Note: the PDK is modified. The flow below ran on ASAP7 with modified .lib files, in which the cells' delays, pin capacitances and power were randomly rescaled. The results are therefore not those of the original ASAP7. The other PDK files (.lef, .gds, wire RC) are unchanged.

==> src/rtl/data_mem_arbiter_pkg.sv <==
// Shared types for the data memory arbiter: access modes, FSM states and the latched request.
// Used by every file of the block; DATA_MEM_ARB_CPU_PRIORITY_EN only affects rr_arbiter2.
package data_mem_pkg;

    localparam int unsigned REQ_ADDR_W = 16;
    localparam int unsigned REQ_DATA_W = 16;

    localparam logic [1:0] MODE_WORD = 2'd0;
    localparam logic [1:0] MODE_BYTE = 2'd1;

    typedef enum logic [1:0] {
        IDLE   = 2'd0,
        ACCESS = 2'd1,
        RESP   = 2'd2
    } state_e;

    typedef struct packed {
        logic                  we;
        logic [1:0]            mode;
        logic [REQ_ADDR_W-1:0] addr;
        logic [REQ_DATA_W-1:0] wdata;
    } req_t;

    // Word accesses may not straddle the last byte; there is no wrap to address 0.
    function automatic logic req_legal(input req_t r, input int unsigned mem_bytes);
        logic [31:0] a;
        a = 32'(r.addr);
        if (r.mode > MODE_BYTE) begin
            return 1'b0;
        end
        if (a >= mem_bytes) begin
            return 1'b0;
        end
        if ((r.mode == MODE_WORD) && (a == mem_bytes - 1)) begin
            return 1'b0;
        end
        return 1'b1;
    endfunction

endpackage

==> src/rtl/data_mem_arbiter_if.sv <==
// One requester port of the data memory arbiter (request fields plus ack/rdata/err response).
// The master modport is the requester, the slave modport is the arbiter.
interface data_mem_arbiter_if #(
    parameter int unsigned ADDR_W = 16,
    parameter int unsigned DATA_W = 16
);
    logic              req;
    logic              we;
    logic [1:0]        mode;
    logic [ADDR_W-1:0] addr;
    logic [DATA_W-1:0] wdata;
    logic              ack;
    logic [DATA_W-1:0] rdata;
    logic              err;

    modport master (
        output req, we, mode, addr, wdata,
        input  ack, rdata, err
    );

    modport slave (
        input  req, we, mode, addr, wdata,
        output ack, rdata, err
    );

endinterface

==> src/rtl/data_mem_arbiter_rr_arbiter2.sv <==
// Two-input picker: round-robin with the pointer moved on grant, or fixed port-0 priority
// when DATA_MEM_ARB_CPU_PRIORITY_EN is defined.
module rr_arbiter2 (
    input  logic       clk,
    input  logic       rst_n,
    input  logic [1:0] i_req,
    input  logic       i_take,
    output logic       o_valid,
    output logic       o_gnt_id
);

    assign o_valid = |i_req;

`ifdef DATA_MEM_ARB_CPU_PRIORITY_EN

    logic w_unused;
    assign w_unused = clk ^ rst_n ^ i_take;

    assign o_gnt_id = ~i_req[0];

`else

    // r_prio names the port that wins a tie; it flips away from whoever was granted.
    logic r_prio;

    always_comb begin
        o_gnt_id = 1'b0;
        unique case (i_req)
            2'b01:   o_gnt_id = 1'b0;
            2'b10:   o_gnt_id = 1'b1;
            2'b11:   o_gnt_id = r_prio;
            default: o_gnt_id = 1'b0;
        endcase
    end

    always_ff @(posedge clk) begin
        if (!rst_n) begin
            r_prio <= 1'b0;
        end else if (i_take && o_valid) begin
            r_prio <= ~o_gnt_id;
        end
    end

`endif

endmodule

==> src/rtl/data_mem_arbiter.sv <==
// Two-port data memory arbiter: grant, one-cycle memory access, registered response.
// Define DATA_MEM_ARB_CPU_PRIORITY_EN for fixed port-0 priority instead of round-robin.
module data_mem_arbiter
    import data_mem_pkg::*;
#(
    parameter int unsigned MEM_BYTES = 2048,
    parameter int unsigned ADDR_W    = REQ_ADDR_W,
    parameter int unsigned DATA_W    = REQ_DATA_W
) (
    input  logic              clk,
    input  logic              rst_n,
    data_mem_arbiter_if.slave p0,
    data_mem_arbiter_if.slave p1,
    output logic              mem_rd,
    output logic              mem_wn,
    output logic [ADDR_W-1:0] mem_address,
    output logic [1:0]        mem_mode,
    output logic [DATA_W-1:0] mem_write_data,
    input  logic [DATA_W-1:0] mem_read_data,
    output logic              busy,
    output logic              grant_id
);

    state_e            r_state;
    state_e            w_state_next;
    req_t              r_req;
    req_t              w_sel_req;
    logic              r_err;
    logic              r_gnt_id;
    logic              r_mem_rd;
    logic              r_mem_wn;
    logic [1:0]        r_ack;
    logic [DATA_W-1:0] r_rdata;
    logic              r_err_out;
    logic              w_mem_rd_next;
    logic              w_mem_wn_next;
    logic [1:0]        w_ack_next;
    logic [DATA_W-1:0] w_rdata_next;
    logic              w_err_out_next;
    logic [1:0]        w_req;
    logic              w_arb_valid;
    logic              w_arb_id;
    logic              w_grant;
    logic              w_legal;

    // A port whose ack is showing still holds req this cycle; keep it from being re-granted.
    assign w_req = {p1.req & ~r_ack[1], p0.req & ~r_ack[0]};

    rr_arbiter2 u_arb (
        .clk      (clk),
        .rst_n    (rst_n),
        .i_req    (w_req),
        .i_take   (w_grant),
        .o_valid  (w_arb_valid),
        .o_gnt_id (w_arb_id)
    );

    assign w_grant = (r_state == IDLE) && w_arb_valid;

    always_comb begin
        if (w_arb_id) begin
            w_sel_req.we    = p1.we;
            w_sel_req.mode  = p1.mode;
            w_sel_req.addr  = p1.addr;
            w_sel_req.wdata = p1.wdata;
        end else begin
            w_sel_req.we    = p0.we;
            w_sel_req.mode  = p0.mode;
            w_sel_req.addr  = p0.addr;
            w_sel_req.wdata = p0.wdata;
        end
    end

    assign w_legal = req_legal(w_sel_req, MEM_BYTES);

    always_ff @(posedge clk) begin
        if (!rst_n) begin
            r_state <= IDLE;
        end else begin
            r_state <= w_state_next;
        end
    end

    always_comb begin
        w_state_next = r_state;
        unique case (r_state)
            IDLE: begin
                if (w_arb_valid) begin
                    w_state_next = w_legal ? ACCESS : RESP;
                end
            end
            ACCESS:  w_state_next = RESP;
            RESP:    w_state_next = IDLE;
            default: w_state_next = IDLE;
        endcase
    end

    // Next values for the registered outputs, so memory pins and responses come from flops.
    always_comb begin
        w_mem_rd_next  = 1'b0;
        w_mem_wn_next  = 1'b0;
        w_ack_next     = 2'b00;
        w_rdata_next   = '0;
        w_err_out_next = 1'b0;
        unique case (r_state)
            IDLE: begin
                if (w_arb_valid && w_legal) begin
                    w_mem_rd_next = ~w_sel_req.we;
                    w_mem_wn_next = w_sel_req.we;
                end
            end
            RESP: begin
                w_ack_next[r_gnt_id] = 1'b1;
                w_err_out_next       = r_err;
                if (!r_err && !r_req.we) begin
                    if (r_req.mode == MODE_BYTE) begin
                        w_rdata_next = {{(DATA_W-8){1'b0}}, mem_read_data[7:0]};
                    end else begin
                        w_rdata_next = mem_read_data;
                    end
                end
            end
            default: begin
            end
        endcase
    end

    always_ff @(posedge clk) begin
        if (!rst_n) begin
            r_req     <= '0;
            r_err     <= 1'b0;
            r_gnt_id  <= 1'b0;
            r_mem_rd  <= 1'b0;
            r_mem_wn  <= 1'b0;
            r_ack     <= 2'b00;
            r_rdata   <= '0;
            r_err_out <= 1'b0;
        end else begin
            if (w_grant) begin
                r_req    <= w_sel_req;
                r_err    <= ~w_legal;
                r_gnt_id <= w_arb_id;
            end
            r_mem_rd  <= w_mem_rd_next;
            r_mem_wn  <= w_mem_wn_next;
            r_ack     <= w_ack_next;
            r_rdata   <= w_rdata_next;
            r_err_out <= w_err_out_next;
        end
    end

    assign mem_rd         = r_mem_rd;
    assign mem_wn         = r_mem_wn;
    assign mem_address    = r_req.addr;
    assign mem_mode       = r_req.mode;
    assign mem_write_data = r_req.wdata;
    assign busy           = (r_state != IDLE);
    assign grant_id       = r_gnt_id;

    assign p0.ack   = r_ack[0];
    assign p0.rdata = r_ack[0] ? r_rdata : '0;
    assign p0.err   = r_ack[0] & r_err_out;
    assign p1.ack   = r_ack[1];
    assign p1.rdata = r_ack[1] ? r_rdata : '0;
    assign p1.err   = r_ack[1] & r_err_out;

endmodule

==> src/flat_wrapper.sv <==
// flat-port wrapper written by rule: the top's interface ports become plain ports
module data_mem_arbiter_flat import data_mem_pkg::*;
#(
    parameter int unsigned MEM_BYTES = 2048,
    parameter int unsigned ADDR_W    = REQ_ADDR_W,
    parameter int unsigned DATA_W    = REQ_DATA_W
)
  (clk, rst_n, mem_rd, mem_wn, mem_address, mem_mode, mem_write_data, mem_read_data, busy, grant_id, p0_req, p0_we, p0_mode, p0_addr, p0_wdata, p0_ack, p0_rdata, p0_err, p1_req, p1_we, p1_mode, p1_addr, p1_wdata, p1_ack, p1_rdata, p1_err);
  data_mem_arbiter_if #(.ADDR_W(ADDR_W), .DATA_W(DATA_W)) p0_i ();
  data_mem_arbiter_if #(.ADDR_W(ADDR_W), .DATA_W(DATA_W)) p1_i ();
  input  logic clk;
  input  logic rst_n;
  output logic mem_rd;
  output logic mem_wn;
  output logic [ADDR_W-1:0] mem_address;
  output logic [1:0] mem_mode;
  output logic [DATA_W-1:0] mem_write_data;
  input  logic [DATA_W-1:0] mem_read_data;
  output logic busy;
  output logic grant_id;
  input wire logic [$bits(p0_i.req)-1:0] p0_req;
  input wire logic [$bits(p0_i.we)-1:0] p0_we;
  input wire logic [$bits(p0_i.mode)-1:0] p0_mode;
  input wire logic [$bits(p0_i.addr)-1:0] p0_addr;
  input wire logic [$bits(p0_i.wdata)-1:0] p0_wdata;
  output wire logic [$bits(p0_i.ack)-1:0] p0_ack;
  output wire logic [$bits(p0_i.rdata)-1:0] p0_rdata;
  output wire logic [$bits(p0_i.err)-1:0] p0_err;
  input wire logic [$bits(p1_i.req)-1:0] p1_req;
  input wire logic [$bits(p1_i.we)-1:0] p1_we;
  input wire logic [$bits(p1_i.mode)-1:0] p1_mode;
  input wire logic [$bits(p1_i.addr)-1:0] p1_addr;
  input wire logic [$bits(p1_i.wdata)-1:0] p1_wdata;
  output wire logic [$bits(p1_i.ack)-1:0] p1_ack;
  output wire logic [$bits(p1_i.rdata)-1:0] p1_rdata;
  output wire logic [$bits(p1_i.err)-1:0] p1_err;
  assign p0_i.req = p0_req;
  assign p0_i.we = p0_we;
  assign p0_i.mode = p0_mode;
  assign p0_i.addr = p0_addr;
  assign p0_i.wdata = p0_wdata;
  assign p0_ack = p0_i.ack;
  assign p0_rdata = p0_i.rdata;
  assign p0_err = p0_i.err;
  assign p1_i.req = p1_req;
  assign p1_i.we = p1_we;
  assign p1_i.mode = p1_mode;
  assign p1_i.addr = p1_addr;
  assign p1_i.wdata = p1_wdata;
  assign p1_ack = p1_i.ack;
  assign p1_rdata = p1_i.rdata;
  assign p1_err = p1_i.err;
  data_mem_arbiter #(.MEM_BYTES(MEM_BYTES), .ADDR_W(ADDR_W), .DATA_W(DATA_W)) u_core (.clk(clk), .rst_n(rst_n), .p0(p0_i), .p1(p1_i), .mem_rd(mem_rd), .mem_wn(mem_wn), .mem_address(mem_address), .mem_mode(mem_mode), .mem_write_data(mem_write_data), .mem_read_data(mem_read_data), .busy(busy), .grant_id(grant_id));
endmodule
==> config.mk <==
export PLATFORM = asap7
export DESIGN_NAME = data_mem_arbiter_flat
export DESIGN_NICKNAME = d
export VERILOG_FILES = /design/src/rtl/data_mem_arbiter_pkg.sv /design/src/rtl/data_mem_arbiter_if.sv /design/src/rtl/data_mem_arbiter_rr_arbiter2.sv /design/src/rtl/data_mem_arbiter.sv /design/src/flat_wrapper.sv
export SDC_FILE = /design/constraint.sdc
export NUM_CORES = 1
export LEC_CHECK = 0
export BUFFER_PORTS_ARGS = -buffer_cell BUFx2_ASAP7_75t_R
export CORE_UTILIZATION = 50
export CORNER = WC
export CTS_BUF_LIST = BUFx4_ASAP7_75t_R BUFx8_ASAP7_75t_R
export DETAILED_ROUTE_END_ITERATION = 6
export PLACE_DENSITY = 0.9
export SLEW_MARGIN = 40
export SYNTH_ARGS = -nofsm -noshare
export SYNTH_HDL_FRONTEND = slang
export SYNTH_SLANG_ARGS = --single-unit
export WC_NLDM_LIB_FILES = /design/modified/asap7sc7p5t_AO_RVT_SS_nldm_211120.lib /design/modified/asap7sc7p5t_INVBUF_RVT_SS_nldm_220122.lib /design/modified/asap7sc7p5t_OA_RVT_SS_nldm_211120.lib /design/modified/asap7sc7p5t_SIMPLE_RVT_SS_nldm_211120.lib /design/modified/asap7sc7p5t_SEQ_RVT_SS_nldm_220123.lib
==> constraint.sdc <==
# times in ps, capacitances in fF
create_clock -name clk -period 590 [get_ports clk]
set_clock_uncertainty 10 [all_clocks]
set_input_delay 29.5 -clock clk [delete_from_list [all_inputs] [get_ports clk]]
set_output_delay 29.5 -clock clk [all_outputs]
set_load 0.5 [all_outputs]
==> asap7_excerpts/config.mk <==
# Some lines of asap7/config.mk
# The design's config.mk overrides what is set with ?=.
export DONT_USE_CELLS          = *x1p*_ASAP7* *xp*_ASAP7*
export DONT_USE_CELLS          += SDF* ICG*
export MIN_ROUTING_LAYER       ?= M2
export MIN_CLK_ROUTING_LAYER   ?= M4
export MAX_ROUTING_LAYER       ?= M7
==> asap7_excerpts/tech.lef <==
# Some lines of asap7/lef/asap7_tech_1x_201209.lef
LAYER M2
  TYPE ROUTING ;
  DIRECTION HORIZONTAL ;
  WIDTH 0.018 ;
  PITCH 0.045 0.036 ;
END M2
LAYER M3
  TYPE ROUTING ;
  DIRECTION VERTICAL ;
  PITCH 0.036 ;
  WIDTH 0.018 ;
END M3
LAYER M4
  TYPE ROUTING ;
  DIRECTION HORIZONTAL ;
  PITCH 0.048 ;
  WIDTH 0.024 ;
END M4
LAYER M5
  TYPE ROUTING ;
  DIRECTION VERTICAL ;
  PITCH 0.048 ;
  WIDTH 0.024 ;
END M5
LAYER M6
  TYPE ROUTING ;
  DIRECTION HORIZONTAL ;
  PITCH 0.064 ;
  WIDTH 0.032 ;
END M6
LAYER M7
  TYPE ROUTING ;
  DIRECTION VERTICAL ;
  PITCH 0.064 ;
  WIDTH 0.032 ;
  TYPE ROUTING ;
  DIRECTION VERTICAL ;
END M7
# Some lines of asap7/lef/asap7sc7p5t_28_R_1x_220121a.lef
SITE asap7sc7p5t
  CLASS CORE ;
  SIZE 0.054 BY 0.270 ;
END asap7sc7p5t
==> asap7_excerpts/setRC.tcl <==
# Some lines of asap7/setRC.tcl
# Resistance in kohm and capacitance in fF, per um of wire. Final timing uses extracted values instead.
set_layer_rc -layer M2 -resistance 4.62311E-02 -capacitance 1.84542E-01
set_layer_rc -layer M3 -resistance 3.63251E-02 -capacitance 1.53955E-01
set_layer_rc -layer M4 -resistance 2.03083E-02 -capacitance 1.89434E-01
set_layer_rc -layer M5 -resistance 1.93005E-02 -capacitance 1.71593E-01
set_layer_rc -layer M6 -resistance 1.18619E-02 -capacitance 1.76146E-01
set_layer_rc -layer M7 -resistance 1.25311E-02 -capacitance 1.47030E-01
set_wire_rc -signal -resistance 3.23151E-02 -capacitance 1.73323E-01
set_wire_rc -clock -resistance 5.13971E-02 -capacitance 1.44549E-01
==> asap7_excerpts/modified/cells.lib <==
/* Modified .lib (not the original ASAP7 values) */
/* Excerpt of the modified library that the flow read. Cells: for some kinds of gate, the type with
   the most total area after synthesis of run 1. Some cells of the worst setup path after layout of
   run 1 are included. Some of that path's arcs have their delay table, with only the index points
   near the path's slews and loads. The other tables are samples, cut to their first index points.
   Units and nominal conditions, the same in each file, are given once. Everything else is left out.
   */
/* /design/modified/asap7sc7p5t_AO_RVT_SS_nldm_211120.lib (modified) */
library (asap7sc7p5t_AO_RVT_SS_nldm_211120) {
  delay_model : table_lookup;
  capacitive_load_unit (1,ff);
  leakage_power_unit : "1pW";
  time_unit : "1ps";
  voltage_unit : "1V";
  nom_voltage : 0.63;
  lu_table_template (delay_template_7x7_x1) {
    variable_1 : input_net_transition;
    variable_2 : total_output_net_capacitance;
  }
  cell (AO21x1_ASAP7_75t_R) {
    area : 0.08748;
    leakage_power () {
      value : 1196.68;
    }
    pin (Y) {
      direction : output;
      function : "(A1 * A2) + (B)";
      timing () {
        related_pin : "A2";
        timing_sense : positive_unate;
        timing_type : combinational;
        cell_rise (delay_template_7x7_x1) {
          index_1 ("40, 80, 160, 320");
          index_2 ("0.72, 1.44, 2.88");
          values ( \
            "29.2325, 33.6475, 41.7326", \
            "35.5443, 40.0429, 48.2741", \
            "44.6423, 49.2822, 57.5586", \
            "56.7747, 61.8812, 70.3811" \
          );
        }
      }
    }
    pin (A1) {
      direction : input;
      capacitance : 0.607117;
    }
    pin (A2) {
      direction : input;
      capacitance : 0.623337;
    }
    pin (B) {
      direction : input;
      capacitance : 0.624386;
    }
  }
}
/* /design/modified/asap7sc7p5t_INVBUF_RVT_SS_nldm_220122.lib (modified) */
library (asap7sc7p5t_INVBUF_RVT_SS_nldm_211120) {
  lu_table_template (delay_template_7x7_x1) {
    variable_1 : input_net_transition;
    variable_2 : total_output_net_capacitance;
  }
  power_lut_template (power_template_7x7_x1) {
    variable_1 : input_transition_time;
    variable_2 : total_output_net_capacitance;
  }
  cell (BUFx2_ASAP7_75t_R) {
    area : 0.0729;
    leakage_power () {
      value : 1791.61;
    }
    pin (Y) {
      direction : output;
      function : "A";
      timing () {
        related_pin : "A";
        timing_sense : positive_unate;
        timing_type : combinational;
        cell_rise (delay_template_7x7_x1) {
          index_1 ("10, 20, 40, 80, 160, 320");
          index_2 ("1.44, 2.88, 5.76, 11.52");
          values ( \
            "33.6694, 40.4808, 52.7191, 76.7366", \
            "38.2682, 45.0181, 57.3951, 81.3184", \
            "46.9786, 53.7548, 66.1432, 89.9592", \
            "60.0237, 66.9907, 79.5415, 103.525", \
            "77.9914, 85.3847, 98.031, 122.159", \
            "102.195, 110.553, 123.956, 147.766" \
          );
        }
      }
      internal_power () {
        related_pin : "A";
        rise_power (power_template_7x7_x1) {
          index_1 ("5, 10, 20");
          index_2 ("1.44, 2.88");
          values ( \
            "0.116394, 0.121695", \
            "0.114785, 0.119909", \
            "0.111245, 0.115586" \
          );
        }
      }
    }
    pin (A) {
      direction : input;
      capacitance : 0.68884;
    }
  }
  cell (INVx1_ASAP7_75t_R) {
    area : 0.04374;
    leakage_power () {
      value : 629.371;
    }
    pin (Y) {
      direction : output;
      function : "!A";
      timing () {
        related_pin : "A";
        timing_sense : negative_unate;
        timing_type : combinational;
        cell_rise (delay_template_7x7_x1) {
          index_1 ("5, 10");
          index_2 ("0.72, 1.44, 2.88");
          values ( \
            "12.6188, 18.5716, 30.3259", \
            "14.866, 20.8599, 32.6277" \
          );
        }
      }
    }
    pin (A) {
      direction : input;
      capacitance : 0.659793;
    }
  }
}
/* /design/modified/asap7sc7p5t_OA_RVT_SS_nldm_211120.lib (modified) */
library (asap7sc7p5t_OA_RVT_SS_nldm_211120) {
  lu_table_template (delay_template_7x7_x1) {
    variable_1 : input_net_transition;
    variable_2 : total_output_net_capacitance;
  }
  power_lut_template (power_template_7x7_x1) {
    variable_1 : input_transition_time;
    variable_2 : total_output_net_capacitance;
  }
  cell (OA211x2_ASAP7_75t_R) {
    area : 0.11664;
    leakage_power () {
      value : 2581.43;
    }
    pin (Y) {
      direction : output;
      function : "(A1 * B * C) + (A2 * B * C)";
      timing () {
        related_pin : "A1";
        timing_sense : positive_unate;
        timing_type : combinational;
        cell_rise (delay_template_7x7_x1) {
          index_1 ("5, 10, 20, 40");
          index_2 ("1.44, 2.88, 5.76");
          values ( \
            "41.239, 48.3507, 60.2551", \
            "42.7513, 49.8456, 61.7644", \
            "45.9791, 53.0941, 64.9921", \
            "52.9064, 59.9459, 71.8371" \
          );
        }
      }
      internal_power () {
        related_pin : "C";
        when : "(!A1 * A2 * B)";
        rise_power (power_template_7x7_x1) {
          index_1 ("5, 10");
          index_2 ("1.44, 2.88, 5.76");
          values ( \
            "0.0995008, 0.102108, 0.105816", \
            "0.0990329, 0.101648, 0.10539" \
          );
        }
      }
    }
    pin (A1) {
      direction : input;
      capacitance : 0.543022;
    }
    pin (A2) {
      direction : input;
      capacitance : 0.577684;
    }
    pin (B) {
      direction : input;
      capacitance : 0.43793;
    }
    pin (C) {
      direction : input;
      capacitance : 0.450187;
    }
  }
}
/* /design/modified/asap7sc7p5t_SIMPLE_RVT_SS_nldm_211120.lib (modified) */
library (asap7sc7p5t_SIMPLE_RVT_SS_nldm_211120) {
  lu_table_template (delay_template_7x7_x1) {
    variable_1 : input_net_transition;
    variable_2 : total_output_net_capacitance;
  }
  cell (AND2x4_ASAP7_75t_R) {
    area : 0.1458;
    pin (Y) {
      direction : output;
      function : "(A * B)";
      timing () {
        related_pin : "A";
        timing_sense : positive_unate;
        timing_type : combinational;
        cell_fall (delay_template_7x7_x1) {
          index_1 ("40, 80");
          index_2 ("5.76, 11.52");
          values ( \
            "66.3946, 77.8743", \
            "83.8278, 95.6514" \
          );
        }
      }
    }
    pin (A) {
      direction : input;
      capacitance : 0.9147;
    }
    pin (B) {
      direction : input;
      capacitance : 0.878278;
    }
  }
  cell (AND3x1_ASAP7_75t_R) {
    area : 0.08748;
    leakage_power () {
      value : 1779.2;
    }
    pin (Y) {
      direction : output;
      function : "(A * B * C)";
    }
    pin (A) {
      direction : input;
      capacitance : 0.526721;
    }
    pin (B) {
      direction : input;
      capacitance : 0.490688;
    }
    pin (C) {
      direction : input;
      capacitance : 0.489929;
    }
  }
  cell (NAND2x1_ASAP7_75t_R) {
    area : 0.08748;
    leakage_power () {
      value : 856.716;
    }
    pin (Y) {
      direction : output;
      function : "(!A) + (!B)";
      timing () {
        related_pin : "A";
        timing_sense : negative_unate;
        timing_type : combinational;
        cell_rise (delay_template_7x7_x1) {
          index_1 ("40, 80");
          index_2 ("5.76, 11.52");
          values ( \
            "50.0928, 80.7892", \
            "62.8207, 93.6099" \
          );
        }
      }
    }
    pin (A) {
      direction : input;
      capacitance : 0.91565;
    }
    pin (B) {
      direction : input;
      capacitance : 0.9152;
    }
  }
  cell (NOR2x1_ASAP7_75t_R) {
    area : 0.08748;
    leakage_power () {
      value : 1501.31;
    }
    pin (Y) {
      direction : output;
      function : "(!A * !B)";
      timing () {
        related_pin : "A";
        timing_sense : negative_unate;
        timing_type : combinational;
        cell_rise (delay_template_7x7_x1) {
          index_1 ("5, 10, 20");
          index_2 ("0.72, 1.44");
          values ( \
            "20.6382, 27.5203", \
            "23.0537, 29.9869", \
            "27.2353, 34.2203" \
          );
        }
      }
    }
    pin (A) {
      direction : input;
      capacitance : 1.23167;
    }
    pin (B) {
      direction : input;
      capacitance : 1.25191;
    }
  }
  cell (OR2x2_ASAP7_75t_R) {
    area : 0.08748;
    leakage_power () {
      value : 1199.91;
    }
    pin (Y) {
      direction : output;
      function : "(A) + (B)";
      timing () {
        related_pin : "A";
        timing_sense : positive_unate;
        timing_type : combinational;
        cell_rise (delay_template_7x7_x1) {
          index_1 ("5, 10");
          index_2 ("1.44, 2.88, 5.76");
          values ( \
            "29.1552, 35.0856, 45.8192", \
            "31.2598, 37.1846, 47.952" \
          );
        }
      }
    }
    pin (A) {
      direction : input;
      capacitance : 0.685899;
    }
    pin (B) {
      direction : input;
      capacitance : 0.70589;
    }
  }
}
/* /design/modified/asap7sc7p5t_SEQ_RVT_SS_nldm_220123.lib (modified) */
library (asap7sc7p5t_SEQ_RVT_SS_nldm_220123) {
  lu_table_template (delay_template_7x7) {
    variable_1 : input_net_transition;
    variable_2 : total_output_net_capacitance;
  }
  power_lut_template (passive_power_template_7x1) {
    variable_1 : input_transition_time;
  }
  cell (DFFHQNx1_ASAP7_75t_R) {
    area : 0.2916;
    leakage_power () {
      value : 3809.37;
    }
    pin (QN) {
      direction : output;
      function : "IQN";
    }
    pin (CLK) {
      direction : input;
      capacitance : 0.473436;
      internal_power () {
        when : "(!D * !QN)";
        fall_power (passive_power_template_7x1) {
          index_1 ("5, 10, 20");
          values ( \
            "0.28432, 0.282995, 0.280414" \
          );
        }
      }
    }
    pin (D) {
      direction : input;
      capacitance : 0.55621;
    }
    ff (IQN,IQNN) {
      clocked_on : "CLK";
      next_state : "!D";
    }
  }
  cell (DFFHQNx2_ASAP7_75t_R) {
    area : 0.30618;
    pin (QN) {
      direction : output;
      function : "IQN";
      timing () {
        related_pin : "CLK";
        timing_sense : non_unate;
        timing_type : rising_edge;
        cell_fall (delay_template_7x7) {
          index_1 ("40, 80");
          index_2 ("2.88, 5.76");
          values ( \
            "132.398, 150.288", \
            "145.314, 163.202" \
          );
        }
      }
    }
    pin (CLK) {
      direction : input;
      capacitance : 0.47506;
    }
    pin (D) {
      direction : input;
      capacitance : 0.556585;
    }
    ff (IQN,IQNN) {
      clocked_on : "CLK";
      next_state : "!D";
    }
  }
}
The following results are with the modified .lib, not the original.
; ---- The excerpt's cells in the synthesized netlist of run 1
[synth_cells_by_type]
columns = lib_cell, n, area_um2
row1 = DFFHQNx1, 61, 17.788
row2 = OA211x2, 36, 4.199
row3 = BUFx2, 57, 4.155
row4 = NOR2x1, 38, 3.324
row5 = AND3x1, 37, 3.237
row6 = AO21x1, 35, 3.062
row7 = OR2x2, 29, 2.537
row8 = INVx1, 46, 2.012
row9 = NAND2x1, 11, 0.962
row10 = AND2x4, 1, 0.146
row11 = other types (18), 57, 6.182
row12 = total, 408, 47.604

; ---- Slew, load and delay along the final worst setup path of run 1
; Extracted parasitics: loads include the wires, and delays are computed at the effective capacitance, not at the whole load.
[layout_path_start]
path_kind = register to register
launch_clk_at_ps = 126.3
[layout_arcs]
columns = lib_cell, pins, edges, wire_delay_in_ps, input_transition_ps, fanout, output_load_fF, arc_delay_ps, out_arrival_ps
row1 = DFFHQNx2, CLK->QN, rise->fall, 0.0, 43.9, 3, 3.09, 134.9, 261.2
row2 = AND2x4, A->Y, fall->fall, 0.2, 60.6, 13, 9.48, 82.1, 343.5
row3 = NAND2x1, A->Y, fall->rise, 1.6, 49.3, 13, 11.49, 82.9, 428.0
row4 = BUFx2, A->Y, rise->rise, 0.3, 151.3, 11, 8.45, 106.4, 534.8
row5 = AO21x1, A2->Y, rise->rise, 1.8, 90.2, 1, 0.77, 37.0, 573.6
row6 = BUFx2, A->Y, rise->rise, 0.1, 16.7, 1, 0.65, 33.1, 606.7
row7 = OA211x2, A1->Y, rise->rise, 0.1, 14.4, 1, 0.81, 41.1, 647.8
[layout_path_end]
t_arrival_ps = 647.9
required_time_ps = 680.7
path_slack_ps = 32.8

The following results are with the modified .lib, not the original.
==> results_dict.tcl, run 1 <==
set metrics [dict create \
    rsz0062_at_grt "false" \
    relSlewSlack_pct 44.5 \
    synth.top_cells.by_area "DFFHQNx1, OA211x2, BUFx2" \
    cts_buffers 9 \
    start_util_pct 51.8 \
    dpl.hpwl_um 930 \
    ir_drop_mv 1.20 \
    cts_tree "done" \
    grt_use_m2_pct 22.5 \
    critPathMaxFanout 13 \
    initialDrtViolationCount 70 \
    syn_area_um2 47.6 \
    worst-path-stages 6 \
    grt_busiest_layer "M2" \
    endpoint "u_core.mem_address[10]" \
    timing.final.ws_setup_ps 32.8 \
    m3_usage_pct 20.8 \
    fin_cells 677 \
    p_leak_nw 828 \
    worst-path-buf-inv 2 \
    yosys_most_used_dff "DFFHQNx1" \
    power_mw 0.201 \
    dpl.cell_count 593 \
    cts_num_sinks 61 \
    start_kind "flip-flop" \
    ys_warn_count 1 \
    status "finished clean" \
    hold_viol 0 \
    finalSetupViolCount 0 \
    insertion_delay_ps 127 \
    synth_cell_types 28 \
    ys_async_sr_fraction_pct 0 \
    grt_pass1_vias 4107 \
    postCtsSetupBuffers 0 \
    placed_area_um2 58.1 \
    ant_nets 0 \
    place_congestion 0.533 \
    die_width_um 11.8 \
    grt_usage_pct 10.9 \
    routed_wl_mm 1.29 \
    cp_common_cell "BUFx2" \
    r2r_slack_ps 33 \
    hold_start "p0_wdata[10]" \
    p_per_area_nw_per_um2 3110 \
    crit_arrival_ps 648 \
    io_pins 164 \
    final.setup.tns_ps 0 \
    period_needed_ps 557 \
    grt_max_degree 41 \
    hold_path.class "in -> reg" \
    maxCapViolCount 0 \
    max_freq_mhz 1790 \
    required_ps 681 \
    path_class "reg -> reg" \
    synth.top_cells.by_count "DFFHQNx1, BUFx2, INVx1, NOR2x1, AND3x1" \
    grt_pass1_wl_mm 1.93 \
    cts_root_buf "BUFx4" \
    syn_avg_cell_area_um2 0.117 \
    num_vias 4290 \
    gr-total-overflow 0 \
    pre_cts_slack_ps 46.0 \
    synth_seq_cells 61 \
    setup.worst_path.start "u_core.r_ack[1]" \
    synth_fp_nets 498 \
    yosysSeqAreaShare_pct 37.4 \
    crit_path_max_incr_delay_ps 135 \
    cpMaxStageDelayCell "DFFHQNx2" \
    wl_per_cell_um 1.91 \
    core_area_um2 91.9 \
    reg2reg_from "u_core.r_ack[1]" \
    reg2reg_depth 6 \
    io_buffers 163 \
    die_h_um 11.8 \
    synth_most_common_cell "DFFHQNx1" \
    end_kind "flip-flop" \
    areaGrowthSynthToFinish_pct 35.7 \
    nets 692 \
    path_clk_slew_ps 44 \
    tightest_slew_ps 178 \
    syn_inst 408 \
    viasPerCell 6.34 \
    layout-drive-gt1-share_pct 59.0 \
    post-route-util_pct 70.3 \
    drc_errors 0 \
    dieArea_um2 138 \
    fin_crit_sh_pct 94.4 \
    placementRows 35 \
    crit_path_cell_trace "AND2x4 -> NAND2x1 -> BUFx2 -> AO21x1 -> BUFx2 -> OA211x2" \
    synth_top_area_share_pct 37.4 \
    slew_viol_final 0 \
    holdWs_ps 3.30 \
    critPathTopFamily "simple AND/OR/NAND/NOR gates" \
    synth_area_leader_cell "DFFHQNx1" \
    dr.pass1.iters 4 \
    h-tree-depth 3 \
    final_area_um2 64.6 \
    diodes 0 \
    fill_cells 441 \
    clockBufferDepth 2 \
    r2r-end "u_core.mem_address[10]" \
    groute.layer.m4.usage_pct 5.55 \
]
kinds of logic (layout without fill, tap and decap cells):
logic type | after synthesis | in the layout | share of synthesized area [%]
AOI/OAI and AO/OA | 84 | 84 | 19.1
and+or+nand+nor | 156 | 156 | 29.5
buffers and inverters | 107 | 306 | 14.1
DFF | 61 | 61 | 37.4
power breakdown:
part | switching (mW) | leakage [nW] | internal, mW
Clock | 0.0409 | 23.2 | 0.0249
Combinational | 0.0332 | 601 | 0.0294
Sequential | 0.00424 | 203 | 0.0673
Total | 0.0783 | 828 | 0.122
worst min-delay path by stage:
| stage | to | cells past startpoint |
|---|---|---|
| 2_1_floorplan | u_core.r_err | 2 |
| 3_3_place_gp | u_core.r_rdata[13] | 2 |
| 3_5_place_dp | u_core.r_rdata[3] | 2 |
| 4_1_cts | u_core.mem_address[1] | 4 |
| 5_1_grt | u_core.r_rdata[5] | 4 |
| 6_report | u_core.mem_write_data[10] | 4 |
layer usage:
layer  vias up  routed length [µm]
M7           -                   0
M6           0                   0
M5           0                  93
M4          93                 197
M3         386                 581
M2        2107                 421
M1        1704                   -
what timing repair did:
item	CTS	global route
setup endpoints to repair	0	0
gates resized for setup	0	0
hold endpoints to repair	33	16
hold buffers	52	16
flip-flops by register name (all words and copies together), names as in the netlist:
register               cells
u_core.mem_address        16
u_core.r_err               1
u_core.mem_rd              1
u_core.u_arb.r_prio        1
u_core.grant_id            1
u_core.r_rdata            16
u_core.r_state             2
u_core.r_err_out           1
u_core.r_req               1
u_core.mem_write_data     16
u_core.mem_wn              1
u_core.mem_mode            2
u_core.r_ack               2
cells in the final DEF (no fill, tap or decap), drive strengths merged, types with 11 or more instances in the layout:
| master | netlist | routed |
|---|---|---|
| AND2 | 24 | 24 |
| BUF | 61 | 254 |
| INV | 46 | 52 |
| NOR2 | 38 | 38 |
| AND3 | 38 | 38 |
| DFFHQN | 61 | 61 |
| OR2 | 29 | 29 |
| NAND2 | 11 | 11 |
| OA211 | 36 | 36 |
| AO21 | 35 | 35 |
area by class of cell:
cell class	instances	area, µm²	share of cell area, %
flip-flops and latches	61	17.8	27.6
multi-input cells	240	23.1	35.8
repair buffers	244	18.1	28.0
clock inverters	6	0.452	0.700
inverters	46	2.01	3.11
clock buffers	10	1.09	1.69
well taps	70	2.04	3.16
tightest hold or removal path, stage by stage:
cell	delay, ps
BUFx2	25
AO21x1	21
OR2x2	26
OA211x2	35
No activity file was read; power rests on OpenSTA's default activity.
==> run 2, diff against run 1 <==
--- a/config.mk
+++ b/config.mk
@@ -10,8 +10,8 @@
 export CORNER = WC
 export CTS_BUF_LIST = BUFx4_ASAP7_75t_R BUFx8_ASAP7_75t_R
 export DETAILED_ROUTE_END_ITERATION = 6
-export PLACE_DENSITY = 0.9
-export SLEW_MARGIN = 40
+export PLACE_DENSITY = 0.83
+export SLEW_MARGIN = 20
 export SYNTH_ARGS = -nofsm -noshare
 export SYNTH_HDL_FRONTEND = slang
 export SYNTH_SLANG_ARGS = --single-unit
==> constraint.sdc (replaced) <==
# times in ps, capacitances in fF
create_clock -name clk -period 540 [get_ports clk]
set_clock_uncertainty 10 [all_clocks]
set_input_delay 27 -clock clk [delete_from_list [all_inputs] [get_ports clk]]
set_output_delay 27 -clock clk [all_outputs]
set_load 0.5 [all_outputs]
The following results are with the modified .lib, not the original.
==> run 2 against run 1 <==
Effect of this change: clock power rose by 8.2%; non-clock buffer count rose by 17; sequential power rose by 9.1%; highest routed layer unchanged; flip-flop and latch count did not move; critical path type unchanged; critical endpoint is now u_core.mem_rd; largest power group unchanged; design area rose by 2.3%.
==> results_dict.tcl, run 2 (synthesized netlist as in run 1, its figures left out) <==
set metrics [dict create \
    diodes 0 \
    h-tree-depth 3 \
    die_width_um 11.8 \
    drt-m2-wl_um 428 \
    final.setup.tns_ps 0 \
    drc_errors 0 \
    placementRows 35 \
    cts_num_sinks 61 \
    wl_m4_um 172 \
    end_kind "flip-flop" \
    cts_buffers 9 \
    clockBufferDepth 2 \
    max_freq_mhz 1890 \
    required_ps 626 \
    start_util_pct 51.8 \
    grt_pass1_vias 4137 \
    path_clk_slew_ps 45 \
    ant_nets 0 \
    layout_commonest_cell "BUFx2" \
    areaGrowthSynthToFinish_pct 38.8 \
    m3RoutedLength_um 599 \
    fill_cells 458 \
    cts_tree "done" \
    grt_usage_pct 10.8 \
    status "finished clean" \
    dieArea_um2 138 \
    gr-total-overflow 0 \
    routed_wl_mm 1.28 \
    place_congestion 0.545 \
    initialDrtViolationCount 73 \
    rsz0062_at_grt "false" \
    wl_per_cell_um 1.85 \
    maxCapViolCount 0 \
    cts_root_buf "BUFx4" \
    grt_max_degree 42 \
    io_pins 164 \
    critPathMaxFanout 11 \
    viasPerCell 6.30 \
    p_per_area_nw_per_um2 3340 \
    dpl.cell_count 597 \
    start_kind "flip-flop" \
    finalSetupViolCount 0 \
    hold_path.class "in -> reg" \
    num_vias 4371 \
    nets 709 \
    fin_crit_sh_pct 98.2 \
    period_needed_ps 530 \
    hold_viol 0 \
    dpl.hpwl_um 923 \
    die_h_um 11.8 \
    layout_common_cells "BUFx2, DFFHQNx1, INVx1" \
    fin_cells 694 \
    relSlewSlack_pct 43.3 \
    dr.pass1.iters 6 \
    insertion_delay_ps 127 \
    core_area_um2 91.9 \
    grt_pass1_wl_mm 1.92 \
    crit_arrival_ps 616 \
    slew_viol_final 0 \
    p_leak_nw 854 \
    layout-drive-gt1-share_pct 60.1 \
    path_class "reg -> reg" \
    tightest_slew_ps 181 \
    ir_drop_mv 1.36 \
    io_buffers 163 \
]
## run 2: changes by cell type in the layout (fill, tap and decap cells not counted), sizes merged
cell,before,now
BUF,254,271
## run 2: critical path, cell delays in order, from the launching register on
cell and delay [ps]:
DFFHQNx2 132, AND2x4 76, BUFx2 63, AND3x1 49, AOI21x1 25, OA31x2 65, AND4x2 79
## run 2: path summary, 6_finish.rpt
kind / startpoint / endpoint / slack (ps) / cells past startpoint
setup / recovery: u_core.r_ack[1] / u_core.mem_rd / 10 / 6
hold / removal: p0_wdata[12] / u_core.mem_write_data[12] / 3 / 4
setup reg to reg: u_core.r_ack[1] / u_core.mem_rd / 10 / 6
hold reg to reg: u_core.grant_id / u_core.r_ack[1] / 96 / 1
## run 2: per-stage QoR
| step | total power, mW | area (µm²) | hold slack (ps) | util (%) | setup slack [ps] |
|---|---|---|---|---|---|
| 2_1_floorplan | 0.128 | 47.6 | 35.7 | - | 10.9 |
| 3_3_place_gp | 0.143 | 58.5 | 72.4 | 63.7 | 21.0 |
| 3_5_place_dp | 0.144 | 58.5 | 72.7 | 63.7 | 14.1 |
| 4_1_cts | 0.218 | 64.3 | 0.0834 | 70.0 | 4.50 |
| 5_1_grt | 0.229 | 66.1 | -0.230 | 71.9 | 1.17 |
| 6_report | 0.220 | 66.1 | 3.11 | 71.9 | 9.63 |
## run 2: cell type report
type                    count  area [µm²]  area share, %
repair buffers            261        19.5           29.6
well taps                  70        2.04           3.09
clock buffers              10        1.09           1.65
clock inverters             6       0.452          0.684
multi-input cells         240        23.1           35.0
flip-flops and latches     61        17.8           27.0
inverters                  46        2.01           3.05
## run 2: routing by layer
metal / up-vias / GRT usage, % / part of all wire (%)
M7: - / 0 / 0
M6: 0 / 0 / 0
M5: 0 / 4.54 / 6.5
M4: 94 / 5.00 / 13
M3: 359 / 22.0 / 47
M2: 2180 / 21.5 / 33
M1: 1738 / - / -
## run 2: power breakdown
group	leakage [nW]	total (mW)	switching, mW	internal, mW
Combinational	627	0.0709	0.0366	0.0336
Clock	23.2	0.0712	0.0440	0.0271
Sequential	203	0.0783	0.00459	0.0735
Total	854	0.220	0.0852	0.134
## run 2: repair_timing
action                                 in CTS  in global routing
setup endpoints to repair                  36                 44
gates cloned                                0                  0
resized for setup                           3                  3
setup buffers                               0                  1
pin swaps                                   0                  1
endpoints found under the hold margin      32                 22
hold buffers                               58                 22
==> run 3, diff against run 2 <==
--- a/config.mk
+++ b/config.mk
@@ -11,6 +11,7 @@
 export CTS_BUF_LIST = BUFx4_ASAP7_75t_R BUFx8_ASAP7_75t_R
 export DETAILED_ROUTE_END_ITERATION = 6
 export PLACE_DENSITY = 0.83
+export SETUP_SLACK_MARGIN = 15.0
 export SLEW_MARGIN = 20
 export SYNTH_ARGS = -nofsm -noshare
 export SYNTH_HDL_FRONTEND = slang
The following results are with the modified .lib, not the original.
==> run 3 against run 2 <==
Effect of this change: final cell count shrank 4.0%; utilization fell by 1.9 points; critical path depth unchanged; sequential power barely moved; highest routed layer unchanged; critical endpoint is now u_core.grant_id; sequential share of layout area increased by 0.73 points.
==> results_dict.tcl, run 3 (synthesized netlist as in run 1, its figures left out) <==
set metrics [dict create \
    status "finished clean" \
    max_freq_mhz 1900 \
    fin_crit_sh_pct 97.4 \
    dieArea_um2 138 \
    ant_nets 0 \
    diodes 0 \
    num_vias 4233 \
    routed_wl_mm 1.24 \
    layout-drive-gt1-share_pct 58.7 \
    finalSetupViolCount 0 \
    r2r_slack_ps 14 \
    grt_pass1_vias 4082 \
    ir_drop_mv 1.61 \
    grt_pass1_wl_mm 1.87 \
    io_pins 164 \
    final_area_um2 64.3 \
    path_clk_slew_ps 45 \
    drt-m2-wl_um 414 \
    p_sw_mw 0.0817 \
    min_path_cells 4 \
    p_sw_share_pct 37.5 \
    relSlewSlack_pct 43.8 \
    h-tree-depth 3 \
    p_leak_nw 827 \
    wl_m4_um 169 \
    areaGrowthSynthToFinish_pct 35.2 \
    cts_buffers 9 \
    end_kind "flip-flop" \
    maxCapViolCount 0 \
    io_buffers 163 \
    reg2reg_depth 6 \
    die_h_um 11.8 \
    grt_max_degree 42 \
    cts_num_sinks 61 \
    crit_path_cell_trace "AND2x6 -> AOI21x1 -> OR2x2 -> BUFx10 -> AND2x2 -> OA21x2" \
    start_kind "flip-flop" \
    wl_per_cell_um 1.87 \
    path_class "reg -> reg" \
    placed_area_um2 58.1 \
    p_comb_share_pct 31.4 \
    cts_tree "done" \
    r2r-end "u_core.grant_id" \
    layout_commonest_cell "BUFx2" \
    reg2reg_from "u_core.r_ack[1]" \
    hold_end "u_core.r_rdata[12]" \
    hold_start "mem_read_data[12]" \
    place_congestion 0.543 \
    grt_usage_pct 10.6 \
    crit_arrival_ps 615 \
    slew_viol_final 0 \
    start_util_pct 51.8 \
    cts_root_buf "BUFx4" \
    rsz0062_at_grt "true" \
    p_per_area_nw_per_um2 3390 \
    tightest_slew_ps 180 \
    m3RoutedLength_um 572 \
    cpMaxStageDelayCell "DFFHQNx2" \
    multi_input_area_um2 23.4 \
    crit_path_max_incr_delay_ps 132 \
    seqCellArea_um2 17.8 \
    required_ps 629 \
    placementRows 35 \
    period_needed_ps 526 \
    nets 682 \
    postCtsSetupBuffers 0 \
    clockBufferDepth 2 \
    initialDrtViolationCount 125 \
    hold_viol 0 \
    layout_common_cells "BUFx2, DFFHQNx1, INVx1" \
    final.setup.tns_ps 0 \
    critPathMaxFanout 29 \
    share_seq_of_total_power_pct 36.0 \
    dr.pass1.iters 4 \
    fill_cells 471 \
    die_width_um 11.8 \
    gr-total-overflow 0 \
    insertion_delay_ps 127 \
    core_area_um2 91.9 \
    p_int_mw 0.136 \
    drc_errors 0 \
    p_clk_share_pct 32.6 \
    hold_path.class "in -> reg" \
    viasPerCell 6.36 \
    dpl.hpwl_um 915 \
]
## run 3: timing repair
action,4_1_cts,5_1_grt
setup endpoints to repair,63,62
hold endpoints to repair,26,12
resized for setup,8,10
hold buffers,45,12
## run 3: worst max-delay path by stage
stage / start / to / depth (start not counted)
final: u_core.r_ack[1] / u_core.grant_id / 6
after global routing: u_core.r_ack[1] / p1_rdata[7] / 3
after CTS: u_core.r_ack[0] / p0_rdata[11] / 3
after detailed placement: u_core.r_ack[0] / u_core.mem_address[9] / 6
after global placement: u_core.r_ack[0] / u_core.mem_address[0] / 6
after floorplan: u_core.r_ack[0] / u_core.mem_rd / 6
## run 3: area by class of cell
| cell class | count | area share (%) |
|---|---|---|
| tap | 70 | 3.17 |
| inverter | 46 | 3.13 |
| clock buffer | 11 | 1.97 |
| timing repair buffer | 234 | 27.2 |
| sequential | 61 | 27.7 |
| multi-input combinational | 240 | 36.4 |
| clock inverter | 4 | 0.431 |
## run 3: routing by layer
metal	vias to the layer above	global-route usage [%]	part of all wire, %
M1	1682	-	-
M5	0	4.57	7.0
M3	373	20.7	46
M4	94	4.56	14
M6	0	0	0
M7	-	0	0
M2	2084	22.4	33
## run 3: metrics by stage
stage | util [%] | instances | worst slack (ps) | total power [mW] | hold WS (ps)
3_3_place_gp | 63.2 | 594 | 25.0 | 0.142 | 72.5
6_report | 70.0 | 666 | 13.8 | 0.218 | 3.47
4_1_cts | 68.7 | 654 | 11.5 | 0.215 | 0.907
5_1_grt | 70.0 | 666 | 6.55 | 0.226 | 0.184
3_5_place_dp | 63.2 | 594 | 17.8 | 0.143 | 72.6
2_1_floorplan | - | 408 | 10.9 | 0.128 | 35.7
## run 3: power by group through the flow
| stage | logic [mW] | clock network, mW | registers (mW) |
|---|---|---|---|
| floorplan | 0.0469 | 0 | 0.0807 |
| global placement | 0.0607 | 0 | 0.0810 |
| detailed placement | 0.0615 | 0 | 0.0811 |
| CTS | 0.0664 | 0.0708 | 0.0783 |
| global route | 0.0723 | 0.0748 | 0.0789 |
| finish | 0.0686 | 0.0711 | 0.0784 |
## run 3: critical path: cells and delay by family (launching register included)
kind / cells / cell delay [ps]
AND/OR/NAND/NOR: 3 / 207
buffers and inverters: 1 / 62
flip-flops: 1 / 132
AO/OA/AOI/OAI: 2 / 78
